`config.mk`:
```
export PLATFORM = ihp-sg13g2
export DESIGN_NAME = hilo_muldiv_sequencer
export DESIGN_NICKNAME = d
export VERILOG_FILES = /design/src/rtl/hilo_muldiv_sequencer.sv
export SDC_FILE = /design/constraint.sdc
export NUM_CORES = 1
export LEC_CHECK = 0
export ABC_AREA = 1
export BUFFER_PORTS_ARGS = -buffer_cell sg13g2_buf_2
export CAP_MARGIN = 20
export CORE_ASPECT_RATIO = 1.2
export CORE_MARGIN = 25
export CORE_UTILIZATION = 55
export DETAILED_ROUTE_END_ITERATION = 16
export PLACE_DENSITY = 0.76
export SKIP_LAST_GASP = 1
export SYNTH_ARGS = -nofsm -noshare
export SYNTH_HDL_FRONTEND = slang
export SYNTH_SLANG_ARGS = --single-unit
```
`constraint.sdc`:
```
create_clock -name i_clk -period 6.05 [get_ports i_clk]
set_clock_uncertainty 0.15 [all_clocks]
set_input_delay 0.3025 -clock i_clk [delete_from_list [all_inputs] [get_ports i_clk]]
set_output_delay 0.3025 -clock i_clk [all_outputs]
set_load 0.05 [all_outputs]
```
`src/rtl/hilo_muldiv_sequencer.sv`:
```
// Multi-cycle multiply/divide engine owning the HI/LO registers; one shift-add or
// restoring-divide iteration per cycle, followed by a sign-fixup cycle.
//
//  state  | meaning
//  IDLE   | engine free; serves moves, accepts Start
//  CALC   | one iteration per cycle, counter 0..DATA_WIDTH-1
//  SIGN   | sign fixup and HI/LO write
module hilo_muldiv_sequencer #(
    parameter int DATA_WIDTH = 32
) (
    input  logic                  i_clk,
    input  logic                  i_reset_n,
    input  logic                  i_start,
    input  logic [1:0]            i_op,
    input  logic [DATA_WIDTH-1:0] i_operand_a,
    input  logic [DATA_WIDTH-1:0] i_operand_b,
    input  logic                  i_mfhi,
    input  logic                  i_mflo,
    input  logic                  i_mthi,
    input  logic                  i_mtlo,
    input  logic [DATA_WIDTH-1:0] i_write_data,
    input  logic                  i_flush,
    output logic                  o_busy,
    output logic                  o_stall,
    output logic [DATA_WIDTH-1:0] o_hi,
    output logic [DATA_WIDTH-1:0] o_lo,
    output logic [DATA_WIDTH-1:0] o_read_data,
    output logic                  o_div_zero
);
    localparam int W     = DATA_WIDTH;
    localparam int CNT_W = $clog2(DATA_WIDTH);
    localparam logic [CNT_W-1:0] CNT_LAST = CNT_W'(DATA_WIDTH - 1);

    localparam logic [1:0] S_IDLE = 2'd0;
    localparam logic [1:0] S_CALC = 2'd1;
    localparam logic [1:0] S_SIGN = 2'd2;

    logic [1:0]       r_state;
    logic [CNT_W-1:0] r_cnt;
    logic [2*W-1:0]   r_acc;
    logic [W-1:0]     r_opb;
    logic             r_is_div;
    logic             r_neg_q;
    logic             r_neg_r;
    logic [W-1:0]     r_hi;
    logic [W-1:0]     r_lo;
    logic             r_div_zero;

    logic             w_busy;
    logic             w_signed;
    logic             w_is_div;
    logic             w_neg_a;
    logic             w_neg_b;
    logic [W-1:0]     w_mag_a;
    logic [W-1:0]     w_mag_b;
    logic             w_div_by_zero;
    logic             w_accept;
    logic [W:0]       w_mul_sum;
    logic [2*W-1:0]   w_mul_next;
    logic [W:0]       w_sh_hi;
    logic [W-1:0]     w_sh_lo;
    logic [W:0]       w_diff;
    logic [2*W-1:0]   w_div_next;
    logic [2*W-1:0]   w_prod_fix;
    logic [W-1:0]     w_quo_fix;
    logic [W-1:0]     w_rem_fix;

    assign w_busy        = (r_state != S_IDLE);
    assign w_signed      = ~i_op[0];
    assign w_is_div      = i_op[1];
    assign w_neg_a       = w_signed & i_operand_a[W-1];
    assign w_neg_b       = w_signed & i_operand_b[W-1];
    assign w_mag_a       = w_neg_a ? -i_operand_a : i_operand_a;
    assign w_mag_b       = w_neg_b ? -i_operand_b : i_operand_b;
    assign w_div_by_zero = w_is_div & (i_operand_b == '0);
    assign w_accept      = (r_state == S_IDLE) & i_start & ~i_flush;

    // Multiply: add multiplicand into the upper half when the LSB is set, then shift right.
    assign w_mul_sum  = {1'b0, r_acc[2*W-1:W]} + {1'b0, r_opb & {W{r_acc[0]}}};
    assign w_mul_next = {w_mul_sum, r_acc[W-1:1]};

    // Divide: shift {rem, dividend} left, subtract divisor; quotient bits enter at the LSB.
    assign w_sh_hi    = r_acc[2*W-1:W-1];
    assign w_sh_lo    = {r_acc[W-2:0], 1'b0};
    assign w_diff     = w_sh_hi - {1'b0, r_opb};
    assign w_div_next = w_diff[W] ? {w_sh_hi[W-1:0], w_sh_lo}
                                  : {w_diff[W-1:0], w_sh_lo[W-1:1], 1'b1};

    assign w_prod_fix = r_neg_q ? -r_acc : r_acc;
    assign w_quo_fix  = r_neg_q ? -r_acc[W-1:0] : r_acc[W-1:0];
    assign w_rem_fix  = r_neg_r ? -r_acc[2*W-1:W] : r_acc[2*W-1:W];

    always_ff @(posedge i_clk) begin
        if (!i_reset_n) begin
            r_state    <= S_IDLE;
            r_cnt      <= '0;
            r_acc      <= '0;
            r_opb      <= '0;
            r_is_div   <= 1'b0;
            r_neg_q    <= 1'b0;
            r_neg_r    <= 1'b0;
            r_hi       <= '0;
            r_lo       <= '0;
            r_div_zero <= 1'b0;
        end else begin
            r_div_zero <= 1'b0;
            case (r_state)
                S_IDLE: begin
                    if (w_accept) begin
                        if (w_div_by_zero) begin
                            r_div_zero <= 1'b1;
                        end else begin
                            r_is_div <= w_is_div;
                            r_neg_q  <= w_neg_a ^ w_neg_b;
                            r_neg_r  <= w_neg_a;
                            r_cnt    <= '0;
                            r_state  <= S_CALC;
                            if (w_is_div) begin
                                r_acc <= {{W{1'b0}}, w_mag_a};
                                r_opb <= w_mag_b;
                            end else begin
                                r_acc <= {{W{1'b0}}, w_mag_b};
                                r_opb <= w_mag_a;
                            end
                        end
                    end else if (!i_start) begin
                        if (i_mthi) r_hi <= i_write_data;
                        if (i_mtlo) r_lo <= i_write_data;
                    end
                end
                S_CALC: begin
                    if (i_flush) begin
                        r_state <= S_IDLE;
                        r_cnt   <= '0;
                    end else begin
                        r_acc <= r_is_div ? w_div_next : w_mul_next;
                        if (r_cnt == CNT_LAST) begin
                            r_cnt   <= '0;
                            r_state <= S_SIGN;
                        end else begin
                            r_cnt <= r_cnt + 1'b1;
                        end
                    end
                end
                S_SIGN: begin
                    if (!i_flush) begin
                        if (r_is_div) begin
                            r_lo <= w_quo_fix;
                            r_hi <= w_rem_fix;
                        end else begin
                            r_hi <= w_prod_fix[2*W-1:W];
                            r_lo <= w_prod_fix[W-1:0];
                        end
                    end
                    r_state <= S_IDLE;
                end
                default: r_state <= S_IDLE;
            endcase
        end
    end

    assign o_busy      = w_busy;
    assign o_stall     = w_busy & (i_start | i_mfhi | i_mflo | i_mthi | i_mtlo);
    assign o_hi        = r_hi;
    assign o_lo        = r_lo;
    assign o_read_data = i_mfhi ? r_hi : (i_mflo ? r_lo : '0);
    assign o_div_zero  = r_div_zero;
endmodule

```
# After elaboration in Yosys (flattened, before gate mapping)
# Cells that the tools add are included.
dict set report classes {
  addsub 8
  n_eq_ne 12
  mux 38
  bitwise_logic 15
  n_reduce_logical 12
}
# cell n
set op_table {}
lappend op_table {{$mux W32} 18}
lappend op_table {{$mux W64} 6}
lappend op_table {{$neg A32 Y32} 4}
lappend op_table {{$pmux W32 S2} 2}
lappend op_table {{$pmux W64 S2} 1}
lappend op_table {{$neg A64 Y64} 1}
lappend op_table {{$add A32 B32 Y33} 1}
lappend op_table {{$sub A33 B32 Y33} 1}
lappend op_table {{$and A32 B32 Y32} 1}
lappend op_table {{$logic_not A32 Y1} 1}
lappend op_table {{$mux W5} 4}
lappend op_table {{$ne A2 B2 Y1 const B} 8}
lappend op_table {{$reduce_and A3 Y1} 4}
lappend op_table {{$pmux W5 S2} 1}
lappend op_table {{$reduce_and A5 Y1} 2}
lappend op_table {{$mux W2} 4}
lappend op_table {{$and A1 B1 Y1} 6}
lappend op_table {{$reduce_bool A2 Y1} 3}
lappend op_table {{$add A5 B1 Y5 const B} 1}
lappend op_table {{$eq A5 B5 Y1 const B} 1}
lappend op_table {{$or A1 B1 Y1} 4}
lappend op_table {{$pmux W2 S2} 1}
lappend op_table {{$reduce_and A4 Y1} 1}
lappend op_table {{$ne A3 B3 Y1 const B} 1}
lappend op_table {{6 further kinds} 8}
dict set report totals {
  reg_bits 171
  inputBits 106
  wordCells 95
}

# Logic depth before layout (Yosys ltp)
# Gate-level depths: netlist of run 1.
dict set report logic_depth {
  depth_word 7
  depth_mapped 54
  depth_no_buf 51
}

# Worst setup path before layout of run 1
# OpenSTA, ideal clock, no wires.
dict set report synth_timing {
  kind {in2reg}
  start {input i_operand_b[1]}
  end {register r_acc[11]}
  setup_ps 122
  t_arrival_ps 3493
  slack_ps 2284
  path_stages 54
  n_path_buf 4
  cell_sequence {or3_1 > or2_1 > nor2_1 > inv_1 > nor2_1 > inv_1 > nor2_2 > nand3b_1 > nor2_1 > inv_1 > nor2_1 > inv_1 > nor2_2 > nand2b_1 > nor2_1 > inv_1 > nor2_1 > inv_1 > [18 not listed] > nor2_1 > nand2b_1 > nor2_1 > inv_1 > nor2_1 > inv_1 > nor2_1 > nand3_1 > nand2_2 > buf_8 > inv_2 > buf_8 > nor2_2 > buf_8 > inv_4 > buf_4 > a21o_1 > a21oi_1}
}
dict set report synth_via {
  elab_chain_cells 6
  word_cells_on_any_way 10
  cone_classes {add/sub (1); eq/ne (1); mux (5); bitwise (1); reduce/logical (2)}
}
# item line_no
set synth_rtl {}
lappend synth_rtl {{from (decl)} 16} ;# input logic [DATA_WIDTH-1:0] i_operand_b,
lappend synth_rtl {{$neg A32 Y32} 74} ;# assign w_mag_b = w_neg_b ? -i_operand_b : i_operand_b;
lappend synth_rtl {{$mux W32} 74}
lappend synth_rtl {{$mux W32} 118} ;# if (w_is_div) begin
lappend synth_rtl {{$mux W64} 110} ;# if (w_div_by_zero) begin
lappend synth_rtl {{$mux W64} 109} ;# if (w_accept) begin
lappend synth_rtl {{$pmux W64 S2} 107} ;# case (r_state)
lappend synth_rtl {{to (signal assigned)} 119} ;# r_acc <= {{W{1'b0}}, w_mag_a};
lappend synth_rtl {{to (signal assigned)} 122} ;# r_acc <= {{W{1'b0}}, w_mag_b};
lappend synth_rtl {{to (signal assigned)} 136} ;# r_acc <= r_is_div ? w_div_next : w_mul_next;
lappend synth_rtl {{to (decl)} 40} ;# logic [2*W-1:0] r_acc;
# Several ways; a longest one is shown, not always the timed one. The select of a mux whose other input is x is not followed.
# A chain may end at the register's enable or synchronous reset.

# Final worst setup path of run 1
dict set report layout_timing {
  start {register r_acc[1]}
  end {register r_hi[19], in the netlist o_hi[19]}
}
dict set report layout_via {
  elab_chain_cells 5
}
# item line_no
set layout_rtl {}
lappend layout_rtl {{$neg A64 Y64} 89} ;# assign w_prod_fix = r_neg_q ? -r_acc : r_acc;
lappend layout_rtl {{$mux W64} 89}
lappend layout_rtl {{$mux W32} 147} ;# if (r_is_div) begin
lappend layout_rtl {{$mux W32} 146} ;# if (!i_flush) begin
lappend layout_rtl {{$pmux W32 S2} 107}
lappend layout_rtl {{to (signal assigned)} 127} ;# if (i_mthi) r_hi <= i_write_data;
lappend layout_rtl {{to (signal assigned)} 149} ;# r_hi <= w_rem_fix;
lappend layout_rtl {{to (signal assigned)} 151} ;# r_hi <= w_prod_fix[2*W-1:W];
lappend layout_rtl {{to (decl)} 45} ;# logic [W-1:0] r_hi;
# Every way passes these cells. The select of a mux whose other input is x is not followed.

==> qor.tcl, run 1 <==
set qor(synth-warning-count) 1
set qor(grt-ovfl-total) 0
set qor(clock-root-buffer) {buf_8}
set qor(tritoncts_clock_tree) {built}
set qor(timing.fmax_ghz) 0.2167
set qor(die-width_microns) 255.0
set qor(final_layout_size_suffix_gt1_share_pct) 10.63
set qor(clock_sinks) 171
set qor(postSynthAreaPerCell_sq_um) 11.58
set qor(clk_transition_reported_paths_ns) 0.03
set qor(number_of_hold_buffers_added_after_cts) 27
set qor(drt_iter0_markers) 1671
set qor(synth.most_common_cell) {nand2_1}
set qor(synthDominantAreaCellType) {dfrbpq_1}
set qor(critical_path.slowest_cell) {dfrbpq_1}
set qor(nWellTaps) 0
set qor(synth.distinct_cells) 35
set qor(worst_path_dominant_cell_family) {simple AND/OR/NAND/NOR gates}
set qor(place_congestion) 0.6251
set qor(multi_input_comb_area_sq_mm) 0.01609
set qor(cts_max_path_buffers) 3
set qor(num-fill-cells) 2619
set qor(postSynthRegisterBits) 171
set qor(final-max-slew-violation-count) 0
set qor(cap_viol_max_count) 0
set qor(routed_wirelength_microns) 77380
set qor(largest_net_degree_at_the_start_of_global_routing) 17
set qor(dr.pass1.iters) 5
set qor(timing.final.setup_violations) 0
set qor(ys.flop_type) {dfrbpq_1}
set qor(relative_slew_slack_pct) 71.69
set qor(grt_first_pass_wirelength_microns) 116600
set qor(hold_path.class) {in -> reg}
set qor(critical_setup_path_class) {reg -> reg}
set qor(timing.final.crit_period_ns) 4.615
set qor(pre_cts_ws_ns) 1.278
set qor(tightestPinTransition_ns) 0.7099
set qor(clk_latency_ns) 0.38
set qor(cts-resized-gates) 0
set qor(start_util_pct) 56.07
set qor(design.portCount) 205
set qor(setup-tns-final_ns) 0
set qor(groute.usage.overall_pct) 13.19
set qor(final_hold_viol_count) 0
set qor(synth_cells) 2395
set qor(powerDensity_mw_per_mm2) 105.8
set qor(placement_rows) 64
set qor(number_of_global_route_vias_before_repair) 16900
set qor(place.detailed.hpwl_microns) 64410
set qor(postRouteAntennaNets) 0
set qor(postLayoutSetupSlackWorst_ns) 1.435
set qor(cp-end-kind) {flip-flop}
set qor(leakagePower_uw) 1.221
set qor(yosysSeqAreaShare_pct) 30.20
set qor(placement.io_buffers) 204
set qor(core_area_sq_mm) 0.04947
set qor(fp.dieArea_sq_mm) 0.07548
set qor(timing.critical_path.fanout_max) 5
set qor(worst_setup_path_start_kind) {flip-flop}
set qor(netlist_area_sq_mm) 0.02774
set qor(nets) 2939
set qor(route.detailed.wl_per_inst_microns) 27.23
set qor(antenna_cells) 0
set qor(required_ns) 6.13
set qor(synth.cells.most_frequent) {nand2_1 (390), a21oi_1 (340), inv_1 (262)}
set qor(failing_checks) {fanout limit}
set qor(critPathBufInv) 6
set qor(vias) 17940
set qor(die_h_microns) 296.0
set qor(cp_slowest_stage_delay_ns) 0.23
set qor(vdd.ir_drop.worst_uv) 5519
set qor(rsz0062_at_grt) {false}
set qor(grt_antenna_before_repair) 0
set qor(drcViolationCount) 0
set qor(post_cts.repair.setup_buffers) 0
set qor(status) {finished, violations left}
set qor(worst_ep_arrival_time_ns) 4.70
set qor(synth_top_cells_by_area) {dfrbpq_1 (30%), a21oi_1 (11%), nand2_1 (10%)}
set qor(netlist.area_leader.share_pct) 30.20
set qor(period_share_pct) 76.28
set qor(area_growth_syn_to_layout_pct) 17.28
set qor(layout.area.seq_sq_mm) 0.008377
set qor(drv_fanout) 1
set qor(routed_via_density) 6.314
set qor(cts_inserted_buffers) 49
set qor(htree_levels) 5
## state kept, by name (all words and copies together), names as in the netlist
name        count
o_lo           32
o_hi           32
o_div_zero      1
r_acc          64
r_opb          32
r_neg_q         1
r_state         2
r_neg_r         1
r_cnt           5
r_is_div        1
## worst paths after layout
check              startpoint  depth (start not counted)  slack, ns       end
min reg2reg          r_cnt[2]                          2       0.15  r_cnt[2]
max reg2reg          r_acc[1]                         40       1.43  o_hi[19]
min          i_write_data[11]                          3       0.02  o_lo[11]
max                  r_acc[1]                         40       1.43  o_hi[19]
## layout make-up
class / count / share of cell area, %
clock buffer: 49 / 4.624
clock inverter: 11 / 0.1840
inverter: 271 / 4.618
multi-input combinational: 1738 / 49.45
sequential: 171 / 25.75
tie: 171 / 3.815
timing repair buffer: 431 / 11.56
## power breakdown
| part | internal, uW | switching, uW |
|---|---|---|
| Combinational | 193 | 403 |
| Sequential | 1620 | 47.8 |
| Clock | 791 | 393 |
## through the flow
step	utilization, %	cells	instance area (sq um)	hold slack [ns]	power (uW)
floorplan	-	2565	28970	0.1288	2067
global placement	61.65	2753	30490	0.1435	2232
detailed placement	61.65	2753	30490	0.1468	2245
CTS	65.70	2840	32500	0.001440	3433
global route	65.76	2842	32530	0.005710	3565
finish	65.76	2842	32530	0.01880	3444
## layout by cell type, fill, tap and decap left out, types with 34 or more instances in the layout
| cell type | instances |
|---|---|
| xnor2_1 | 62 |
| nor2b_1 | 37 |
| tiehi | 171 |
| buf_1 | 198 |
| nand3_1 | 137 |
| nand2b_1 | 50 |
| nor2_1 | 154 |
| buf_2 | 204 |
| o21ai_1 | 261 |
| nand3b_1 | 34 |
| nand2_1 | 390 |
| inv_1 | 273 |
| a21oi_1 | 340 |
| nor3_1 | 46 |
| a22oi_1 | 38 |
| a221oi_1 | 65 |
| dfrbpq_1 | 171 |
## cells by family after synthesis
logic type | count (synthesis) | share of synthesized area, %
xor gates and xnor gates | 92 | 4.814
buffers and inverters | 485 | 11.78
other | 1 | 0.02617
AOI/OAI and AO/OA | 729 | 25.73
and+or+nand+nor | 916 | 27.38
muxes | 1 | 0.06541
DFF | 171 | 30.20
## worst reg2reg max path, delay by kind of cell, from the launching register on
| kind | cells | stage delay, ns |
|---|---|---|
| simple gates | 28 | 2.91 |
| compound gates | 6 | 0.91 |
| buf+inv | 6 | 0.27 |
| flops | 1 | 0.23 |
## per-layer routing
layer	part of all wire [%]	wire, microns	GRT usage, %	up-vias
Metal1	-	-	-	8838
Metal2	47	36040	31.49	8164
Metal3	45	35150	21.36	926
Metal4	7.9	6090	0.9403	16
Metal5	0.13	103	0	-
Note: power is estimated with default switching activity, not from simulation.
==> run 2: changes to the inputs <==
==> constraint.sdc (replaced) <==
create_clock -name i_clk -period 4.8 [get_ports i_clk]
set_clock_uncertainty 0.15 [all_clocks]
set_input_delay 0.24 -clock i_clk [delete_from_list [all_inputs] [get_ports i_clk]]
set_output_delay 0.24 -clock i_clk [all_outputs]
set_load 0.05 [all_outputs]
==> qor.tcl, run 2 (synthesis results as in run 1) <==
set qor(r2r-end) {o_hi[15]} ;# was o_hi[19]
set qor(design.portCount) 205 ;# unchanged
set qor(route.detailed.wl_per_inst_microns) 27.42 ;# was 27.23 microns
set qor(clock_sinks) 171 ;# unchanged
set qor(area_growth_syn_to_layout_pct) 17.86 ;# was 17.28%
set qor(postRouteAntennaNets) 0 ;# unchanged
set qor(core_area_sq_mm) 0.04947 ;# unchanged
set qor(clk_transition_reported_paths_ns) 0.03 ;# about the same
set qor(layout_commonest_cell) {nand2_1} ;# unchanged
set qor(metal3_wire_length_microns) 35750 ;# was 35,150 microns
set qor(final_hold_viol_count) 0 ;# unchanged
set qor(cp-end-kind) {flip-flop} ;# unchanged
set qor(place.detailed.hpwl_microns) 64580 ;# was 64,410 microns
set qor(htree_levels) 5 ;# unchanged
set qor(timing.final.setup_violations) 0 ;# unchanged
set qor(placement.io_buffers) 204 ;# unchanged
set qor(clock-root-buffer) {buf_8} ;# unchanged
set qor(metal4_wirelength_microns) 6794 ;# was 6090 microns
set qor(leakagePower_uw) 1.214 ;# was 1.221 uW
set qor(final-max-slew-violation-count) 0 ;# unchanged
set qor(period_share_pct) 93.64 ;# was 76.28%
set qor(cts_max_path_buffers) 3 ;# unchanged
set qor(fp.dieArea_sq_mm) 0.07548 ;# unchanged
set qor(nets) 2949 ;# was 2,939
set qor(start_util_pct) 56.07 ;# unchanged
set qor(die-width_microns) 255.0 ;# unchanged
set qor(failing_checks) {fanout limit} ;# unchanged
set qor(powerDensity_mw_per_mm2) 133.0 ;# was 105.8 mW/mm^2
set qor(r2r_slack_ns) 0.31 ;# was 1.43 ns
set qor(metal2Wirelength_microns) 35540 ;# was 36,040 microns
set qor(dr.pass1.iters) 5 ;# unchanged
set qor(drt_iter0_markers) 1528 ;# was 1,671
set qor(timing.fmax_ghz) 0.2225 ;# was 0.2167 GHz
set qor(routed_wirelength_microns) 78210 ;# was 77,380 microns
set qor(number_of_flip_flops_in_the_largest_register) 64 ;# unchanged
set qor(setup-tns-final_ns) 0 ;# unchanged
set qor(clk_latency_ns) 0.38 ;# about the same
set qor(top_register) {r_acc} ;# unchanged
set qor(placed_cell_area_sq_mm) 0.03048 ;# was 0.03049 sq mm
set qor(finish.instance_area_sq_mm) 0.03269 ;# was 0.03253 sq mm
set qor(worst_setup_path_start_kind) {flip-flop} ;# unchanged
set qor(rsz0062_at_grt) {false} ;# unchanged
set qor(critical_path.slowest_cell) {dfrbpq_2} ;# was dfrbpq_1
set qor(worst_r2r_startpoint) {r_acc[0]} ;# was r_acc[1]
set qor(largest_net_degree_at_the_start_of_global_routing) 17 ;# unchanged
set qor(number_of_global_route_vias_before_repair) 16790 ;# was 16,900
set qor(routed_via_density) 6.329 ;# was 6.314
set qor(critical_setup_path_class) {reg -> reg} ;# unchanged
set qor(die_h_microns) 296.0 ;# unchanged
set qor(number_of_stages_on_the_worst_hold_path) 5 ;# was 3
set qor(reg2reg_path_depth) 40 ;# unchanged
set qor(hold_path_startpoint) {i_start} ;# was i_write_data[11]
set qor(layout_common_cells) {nand2_1 (390), a21oi_1 (340), inv_1 (273)} ;# unchanged
set qor(placement_rows) 64 ;# unchanged
set qor(tritoncts_clock_tree) {built} ;# unchanged
set qor(vias) 18050 ;# was 17,940
set qor(tightestPinTransition_ns) 0.7561 ;# was 0.7099 ns
set qor(required_ns) 4.87 ;# was 6.13 ns
set qor(grt_first_pass_wirelength_microns) 116800 ;# was 116,600 microns
set qor(timing.final.crit_period_ns) 4.495 ;# was 4.615 ns
set qor(antenna_cells) 0 ;# unchanged
set qor(cp_slowest_stage_delay_ns) 0.24 ;# was 0.23 ns
set qor(hold_path_end) {o_div_zero} ;# was o_lo[11]
set qor(groute.usage.overall_pct) 13.24 ;# was 13.19%
set qor(status) {finished, violations left} ;# unchanged
set qor(cts_inserted_buffers) 49 ;# unchanged
set qor(drv_fanout) 1 ;# unchanged
set qor(timing.critical_path.fanout_max) 8 ;# was 5
set qor(grt-ovfl-total) 0 ;# unchanged
set qor(nWellTaps) 0 ;# unchanged
set qor(worst_ep_arrival_time_ns) 4.57 ;# was 4.70 ns
set qor(vdd.ir_drop.worst_uv) 3841 ;# was 5519 uV
set qor(hold_path.class) {in -> reg} ;# unchanged
set qor(final_layout_size_suffix_gt1_share_pct) 10.76 ;# was 10.63%
set qor(num-fill-cells) 2640 ;# was 2,619
set qor(cap_viol_max_count) 0 ;# unchanged
set qor(relative_slew_slack_pct) 69.84 ;# was 71.69%
set qor(drcViolationCount) 0 ;# unchanged
set qor(grt_antenna_before_repair) 0 ;# unchanged
set qor(place_congestion) 0.6245 ;# was 0.6251
==> run 2: cell count changes in the layout (fill, tap and decap cells not counted) <==
cell,before,now
buf_4,0,1
dfrbpq_1,171,170
dlygate4sd3_1,29,37
buf_2,204,207
dfrbpq_2,0,1
buf_1,198,196
==> run 2: repair_timing <==
action,in CTS,in global routing
resized for setup,0,1
setup buffers,0,4
hold buffers,37,0
endpoints found under the hold margin,70,0
setup endpoints to repair,0,8
==> run 2: worst max-delay path by stage <==
stage / startpoint / end / slack [ns] / cells past startpoint
after floorplan: i_operand_b[1] / r_acc[11] / 1.10 / 54
after global placement: i_operand_b[1] / r_acc[54] / 0.42 / 52
after detailed placement: r_acc[0] / o_hi[18] / 0.31 / 39
after CTS: r_acc[0] / o_hi[18] / 0.29 / 39
after global routing: r_acc[0] / o_hi[15] / 0.03 / 40
final: r_acc[0] / o_hi[15] / 0.31 / 40
==> run 2: final cells by class <==
class | count | area, sq um | area share (%)
inverter | 271 | 1502 | 4.595
sequential | 171 | 8379 | 25.63
clock buffer | 49 | 1504 | 4.601
timing repair buffer | 441 | 3919 | 11.99
tie | 171 | 1241 | 3.796
multi-input combinational | 1738 | 16090 | 49.21
clock inverter | 11 | 59.88 | 0.1831
==> run 2: per-layer routing <==
| metal | track usage [%] | share of wire (%) |
|---|---|---|
| Metal5 | 0 | 0.15 |
| Metal3 | 21.44 | 46 |
| Metal2 | 31.64 | 45 |
| Metal4 | 0.9516 | 8.7 |
==> run 2: critical path, delay by kind of cell, from the launching register on <==
kind                   cells  cell delay, ns
buffers and inverters      6            0.36
flip-flops                 1            0.24
AO/OA/AOI/OAI              7            0.95
AND/OR/NAND/NOR           27            2.62
==> run 2: per-stage QoR <==
stage	worst slack, ns	std cells	utilization [%]	hold WS (ns)	total power [uW]
5_1_grt	0.02738	2852	66.09	0.03914	4488
2_1_floorplan	1.097	2565	-	0.1288	2605
6_report	0.3053	2852	66.09	0.05101	4348
3_5_place_dp	0.3117	2751	61.62	0.1509	2833
4_1_cts	0.2947	2848	66.01	0.01447	4333
3_3_place_gp	0.4232	2751	61.62	0.1383	2816
==> run 2: report_power, final <==
part | switching [uW] | internal, uW
Combinational | 511 | 247
Clock | 494 | 996
Sequential | 61.9 | 2040
Total | 1070 | 3280
==> run 3: changes to the inputs <==
--- a/config.mk
+++ b/config.mk
@@ -5,14 +5,13 @@
 export SDC_FILE = /design/constraint.sdc
 export NUM_CORES = 1
 export LEC_CHECK = 0
-export ABC_AREA = 1
 export BUFFER_PORTS_ARGS = -buffer_cell sg13g2_buf_2
 export CAP_MARGIN = 20
 export CORE_ASPECT_RATIO = 1.2
 export CORE_MARGIN = 25
 export CORE_UTILIZATION = 55
 export DETAILED_ROUTE_END_ITERATION = 16
-export PLACE_DENSITY = 0.76
+export PLACE_DENSITY = 0.75
 export SKIP_LAST_GASP = 1
 export SYNTH_ARGS = -nofsm -noshare
 export SYNTH_HDL_FRONTEND = slang
==> qor.tcl, run 3 <==
set qor(netlist.area_leader.share_pct) 26.13 ;# was 30.20%
set qor(dr.pass1.iters) 5 ;# unchanged
set qor(clock_sinks) 171 ;# unchanged
set qor(start_util_pct) 55.91 ;# was 56.07%
set qor(cts-resized-gates) 0 ;# unchanged
set qor(timing.final.setup_violations) 0 ;# unchanged
set qor(required_ns) 4.89 ;# was 4.87 ns
set qor(drt_iter0_markers) 1987 ;# was 1,528
set qor(route.detailed.wl_per_inst_microns) 29.05 ;# was 27.42 microns
set qor(antenna_cells) 0 ;# unchanged
set qor(hold_path.class) {in -> reg} ;# unchanged
set qor(num-fill-cells) 3198 ;# was 2,640
set qor(final_layout_size_suffix_gt1_share_pct) 8.717 ;# was 10.76%
set qor(xor_xnor_fraction_of_synth_area_pct) 10.41 ;# was 4.814%
set qor(synth_simple_gate_area_share_pct) 29.34 ;# was 27.38%
set qor(metal4_wirelength_microns) 9027 ;# was 6794 microns
set qor(ys.flop_type) {dfrbpq_1} ;# unchanged
set qor(grt_first_pass_wirelength_microns) 135000 ;# was 116,800 microns
set qor(die_h_microns) 314.5 ;# was 296.0 microns
set qor(relative_slew_slack_pct) 79.54 ;# was 69.84%
set qor(multi_input_comb_area_sq_mm) 0.02026 ;# was 0.01609 sq mm
set qor(vias) 20250 ;# was 18,050
set qor(die-width_microns) 270.4 ;# was 255.0 microns
set qor(synth.distinct_cells) 36 ;# was 35
set qor(highest-signal-layer) {Metal5} ;# unchanged
set qor(core_area_sq_mm) 0.05734 ;# was 0.04947 sq mm
set qor(worst_setup_path_start_kind) {flip-flop} ;# unchanged
set qor(postSynthRegisterBits) 171 ;# unchanged
set qor(failing_checks) {fanout limit} ;# unchanged
set qor(layout_commonest_cell) {nand2_1} ;# unchanged
set qor(timing.critical_path.fanout_max) 8 ;# unchanged
set qor(synth.cells.most_frequent) {nand2_1 (372), nor2_1 (328), a21oi_1 (308)} ;# was nand2_1 (390), a21oi_1 (340), inv_1 (262)
set qor(timing.final.crit_period_ns) 3.449 ;# was 4.495 ns
set qor(clk_latency_ns) 0.38 ;# about the same
set qor(number_of_global_route_vias_before_repair) 18700 ;# was 16,790
set qor(design.portCount) 205 ;# unchanged
set qor(layout.area.seq_sq_mm) 0.008377 ;# was 0.008379 sq mm
set qor(netlist_area_sq_mm) 0.03206 ;# was 0.02774 sq mm
set qor(worst_ep_arrival_time_ns) 3.54 ;# was 4.57 ns
set qor(nets) 3183 ;# was 2,949
set qor(area_growth_syn_to_layout_pct) 12.52 ;# was 17.86%
set qor(critical_setup_path_class) {reg -> reg} ;# unchanged
set qor(layout_common_cells) {nand2_1 (372), nor2_1 (328), a21oi_1 (308)} ;# was nand2_1 (390), a21oi_1 (340), inv_1 (273)
set qor(synthMuxAreaShare_pct) 2.151 ;# was 0.06541%
set qor(yosysSeqAreaShare_pct) 26.13 ;# was 30.20%
set qor(synthDominantAreaCellType) {dfrbpq_1} ;# unchanged
set qor(status) {finished, violations left} ;# unchanged
set qor(grt-ovfl-total) 0 ;# unchanged
set qor(synth_comb_area_leader) {simple AND/OR/NAND/NOR gates} ;# unchanged
set qor(setup-tns-final_ns) 0 ;# unchanged
set qor(synth-warning-count) 1 ;# unchanged
set qor(rsz0062_at_grt) {false} ;# unchanged
set qor(leakagePower_uw) 1.486 ;# was 1.214 uW
set qor(number_of_flip_flops_in_the_largest_register) 64 ;# unchanged
set qor(cts_inserted_buffers) 49 ;# unchanged
set qor(tritoncts_clock_tree) {built} ;# unchanged
set qor(largest_net_degree_at_the_start_of_global_routing) 17 ;# unchanged
set qor(place.detailed.hpwl_microns) 74200 ;# was 64,580 microns
set qor(metal3_wire_length_microns) 37190 ;# was 35,750 microns
set qor(htree_levels) 5 ;# unchanged
set qor(period_share_pct) 71.86 ;# was 93.64%
set qor(cp-end-kind) {flip-flop} ;# unchanged
set qor(vdd.ir_drop.worst_uv) 5919 ;# was 3841 uV
set qor(tightestPinTransition_ns) 0.5130 ;# was 0.7561 ns
set qor(clock-root-buffer) {buf_8} ;# unchanged
set qor(fp.dieArea_sq_mm) 0.08503 ;# was 0.07548 sq mm
set qor(postSynthAreaPerCell_sq_um) 11.83 ;# was 11.58 sq um
set qor(groute.usage.overall_pct) 13.71 ;# was 13.24%
set qor(clk_transition_reported_paths_ns) 0.03 ;# about the same
set qor(powerDensity_mw_per_mm2) 121.5 ;# was 133.0 mW/mm^2
set qor(post_cts.repair.setup_buffers) 0 ;# unchanged
set qor(grt_antenna_before_repair) 0 ;# unchanged
set qor(cts_max_path_buffers) 3 ;# unchanged
set qor(timing.fmax_ghz) 0.2899 ;# was 0.2225 GHz
set qor(routed_via_density) 6.562 ;# was 6.329
set qor(synth_compound_gate_area_share_pct) 21.29 ;# was 25.73%
set qor(drv_fanout) 1 ;# unchanged
set qor(placement.io_buffers) 204 ;# unchanged
set qor(cap_viol_max_count) 0 ;# unchanged
set qor(routed_wirelength_microns) 89640 ;# was 78,210 microns
set qor(synth_cells) 2711 ;# was 2,395
set qor(final-max-slew-violation-count) 0 ;# unchanged
set qor(top_register) {r_acc} ;# unchanged
set qor(synth.most_common_cell) {nand2_1} ;# unchanged
set qor(final_hold_viol_count) 0 ;# unchanged
set qor(postRouteAntennaNets) 0 ;# unchanged
set qor(final_core_utilization_pct) 62.91 ;# was 66.09%
set qor(metal2Wirelength_microns) 43350 ;# was 35,540 microns
set qor(placement_rows) 69 ;# was 64
set qor(place_congestion) 0.6094 ;# was 0.6245
set qor(drcViolationCount) 0 ;# unchanged
set qor(nWellTaps) 0 ;# unchanged
set qor(synth_top_cells_by_area) {dfrbpq_1 (26%), a21oi_1 (8.7%), nand2_1 (8.4%)} ;# was dfrbpq_1 (30%), a21oi_1 (11%), nand2_1 (10%)
run 3: changes by cell type in the layout (fill, tap and decap cells not counted), moves of 24 or more:
cell	before	now
a21oi_1	340	308
a221oi_1	65	40
and2_1	1	44
buf_1	196	262
inv_1	273	99
mux2_1	1	38
nand3_1	137	59
nand3b_1	34	5
nor2_1	154	328
nor3_1	46	90
or2_1	2	30
xnor2_1	62	176
xor2_1	30	54
run 3: repair_timing:
action / in CTS / in global routing
hold endpoints to repair: 31 / 1
setup endpoints to repair: 0 / 0
hold buffers: 23 / 1
run 3: path summary, 6_finish.rpt:
check	cells past startpoint	slack [ns]	endpoint	from
hold / removal	4	0.04	o_hi[22]	i_write_data[22]
setup / recovery	17	1.35	r_acc[40]	r_opb[6]
hold reg to reg	2	0.16	r_opb[4]	r_opb[4]
setup reg to reg	17	1.35	r_acc[40]	r_opb[6]
run 3: cell type report:
| class | count | share of cell area (%) |
|---|---|---|
| Multi-Input combinational cell | 2105 | 56.16 |
| Sequential cell | 171 | 23.22 |
| Timing Repair Buffer | 490 | 11.49 |
| Clock buffer | 49 | 4.170 |
| Tie cell | 171 | 3.440 |
| Inverter | 89 | 1.348 |
| Clock inverter | 11 | 0.1660 |
run 3: critical path, cell delays in order (launching register included):
cell and delay (ns):
dfrbpq_1 0.19, buf_1 0.20, buf_1 0.20, nand2b_1 0.13, nand2_1 0.06, a221oi_1 0.13
a21o_1 0.20, nand3_1 0.19, a221oi_1 0.39, nor4_1 0.18, nor4_2 0.19, mux2_1 0.15
and2_1 0.14, buf_1 0.22, buf_1 0.23, nand2_1 0.10, xnor2_1 0.11, a221oi_1 0.14
run 3: cell families after synthesis:
group,Yosys count
other,1
xor gates and xnor gates,230
muxes,38
DFF,171
buffers and inverters,434
and+or+nand+nor,1133
AOI/OAI and AO/OA,704
run 3: power by group:
part,internal [uW],switching (uW)
Combinational,287,515
Clock,997,505
Sequential,2010,64.7
run 3: routing by layer:
| layer | GRT usage (%) | vias to the layer above |
|---|---|---|
| Metal1 | - | 9726 |
| Metal2 | 35.39 | 9269 |
| Metal3 | 19.88 | 1246 |
| Metal4 | 1.317 | 10 |
| Metal5 | 0 | - |
run 3: per-stage QoR:
stage / hold WS (ns) / setup WS (ns) / cell area [sq um] / instances / power (uW)
after floorplan: 0.1244 / 2.331 / 33290 / 2881 / 2654
after global placement: 0.1449 / 1.582 / 34120 / 3002 / 2849
after detailed placement: 0.1488 / 1.439 / 34120 / 3002 / 2865
after CTS: 0.002258 / 1.412 / 36060 / 3085 / 4368
after global routing: 0.009242 / 1.115 / 36070 / 3086 / 4528
final: 0.03718 / 1.351 / 36070 / 3086 / 4384
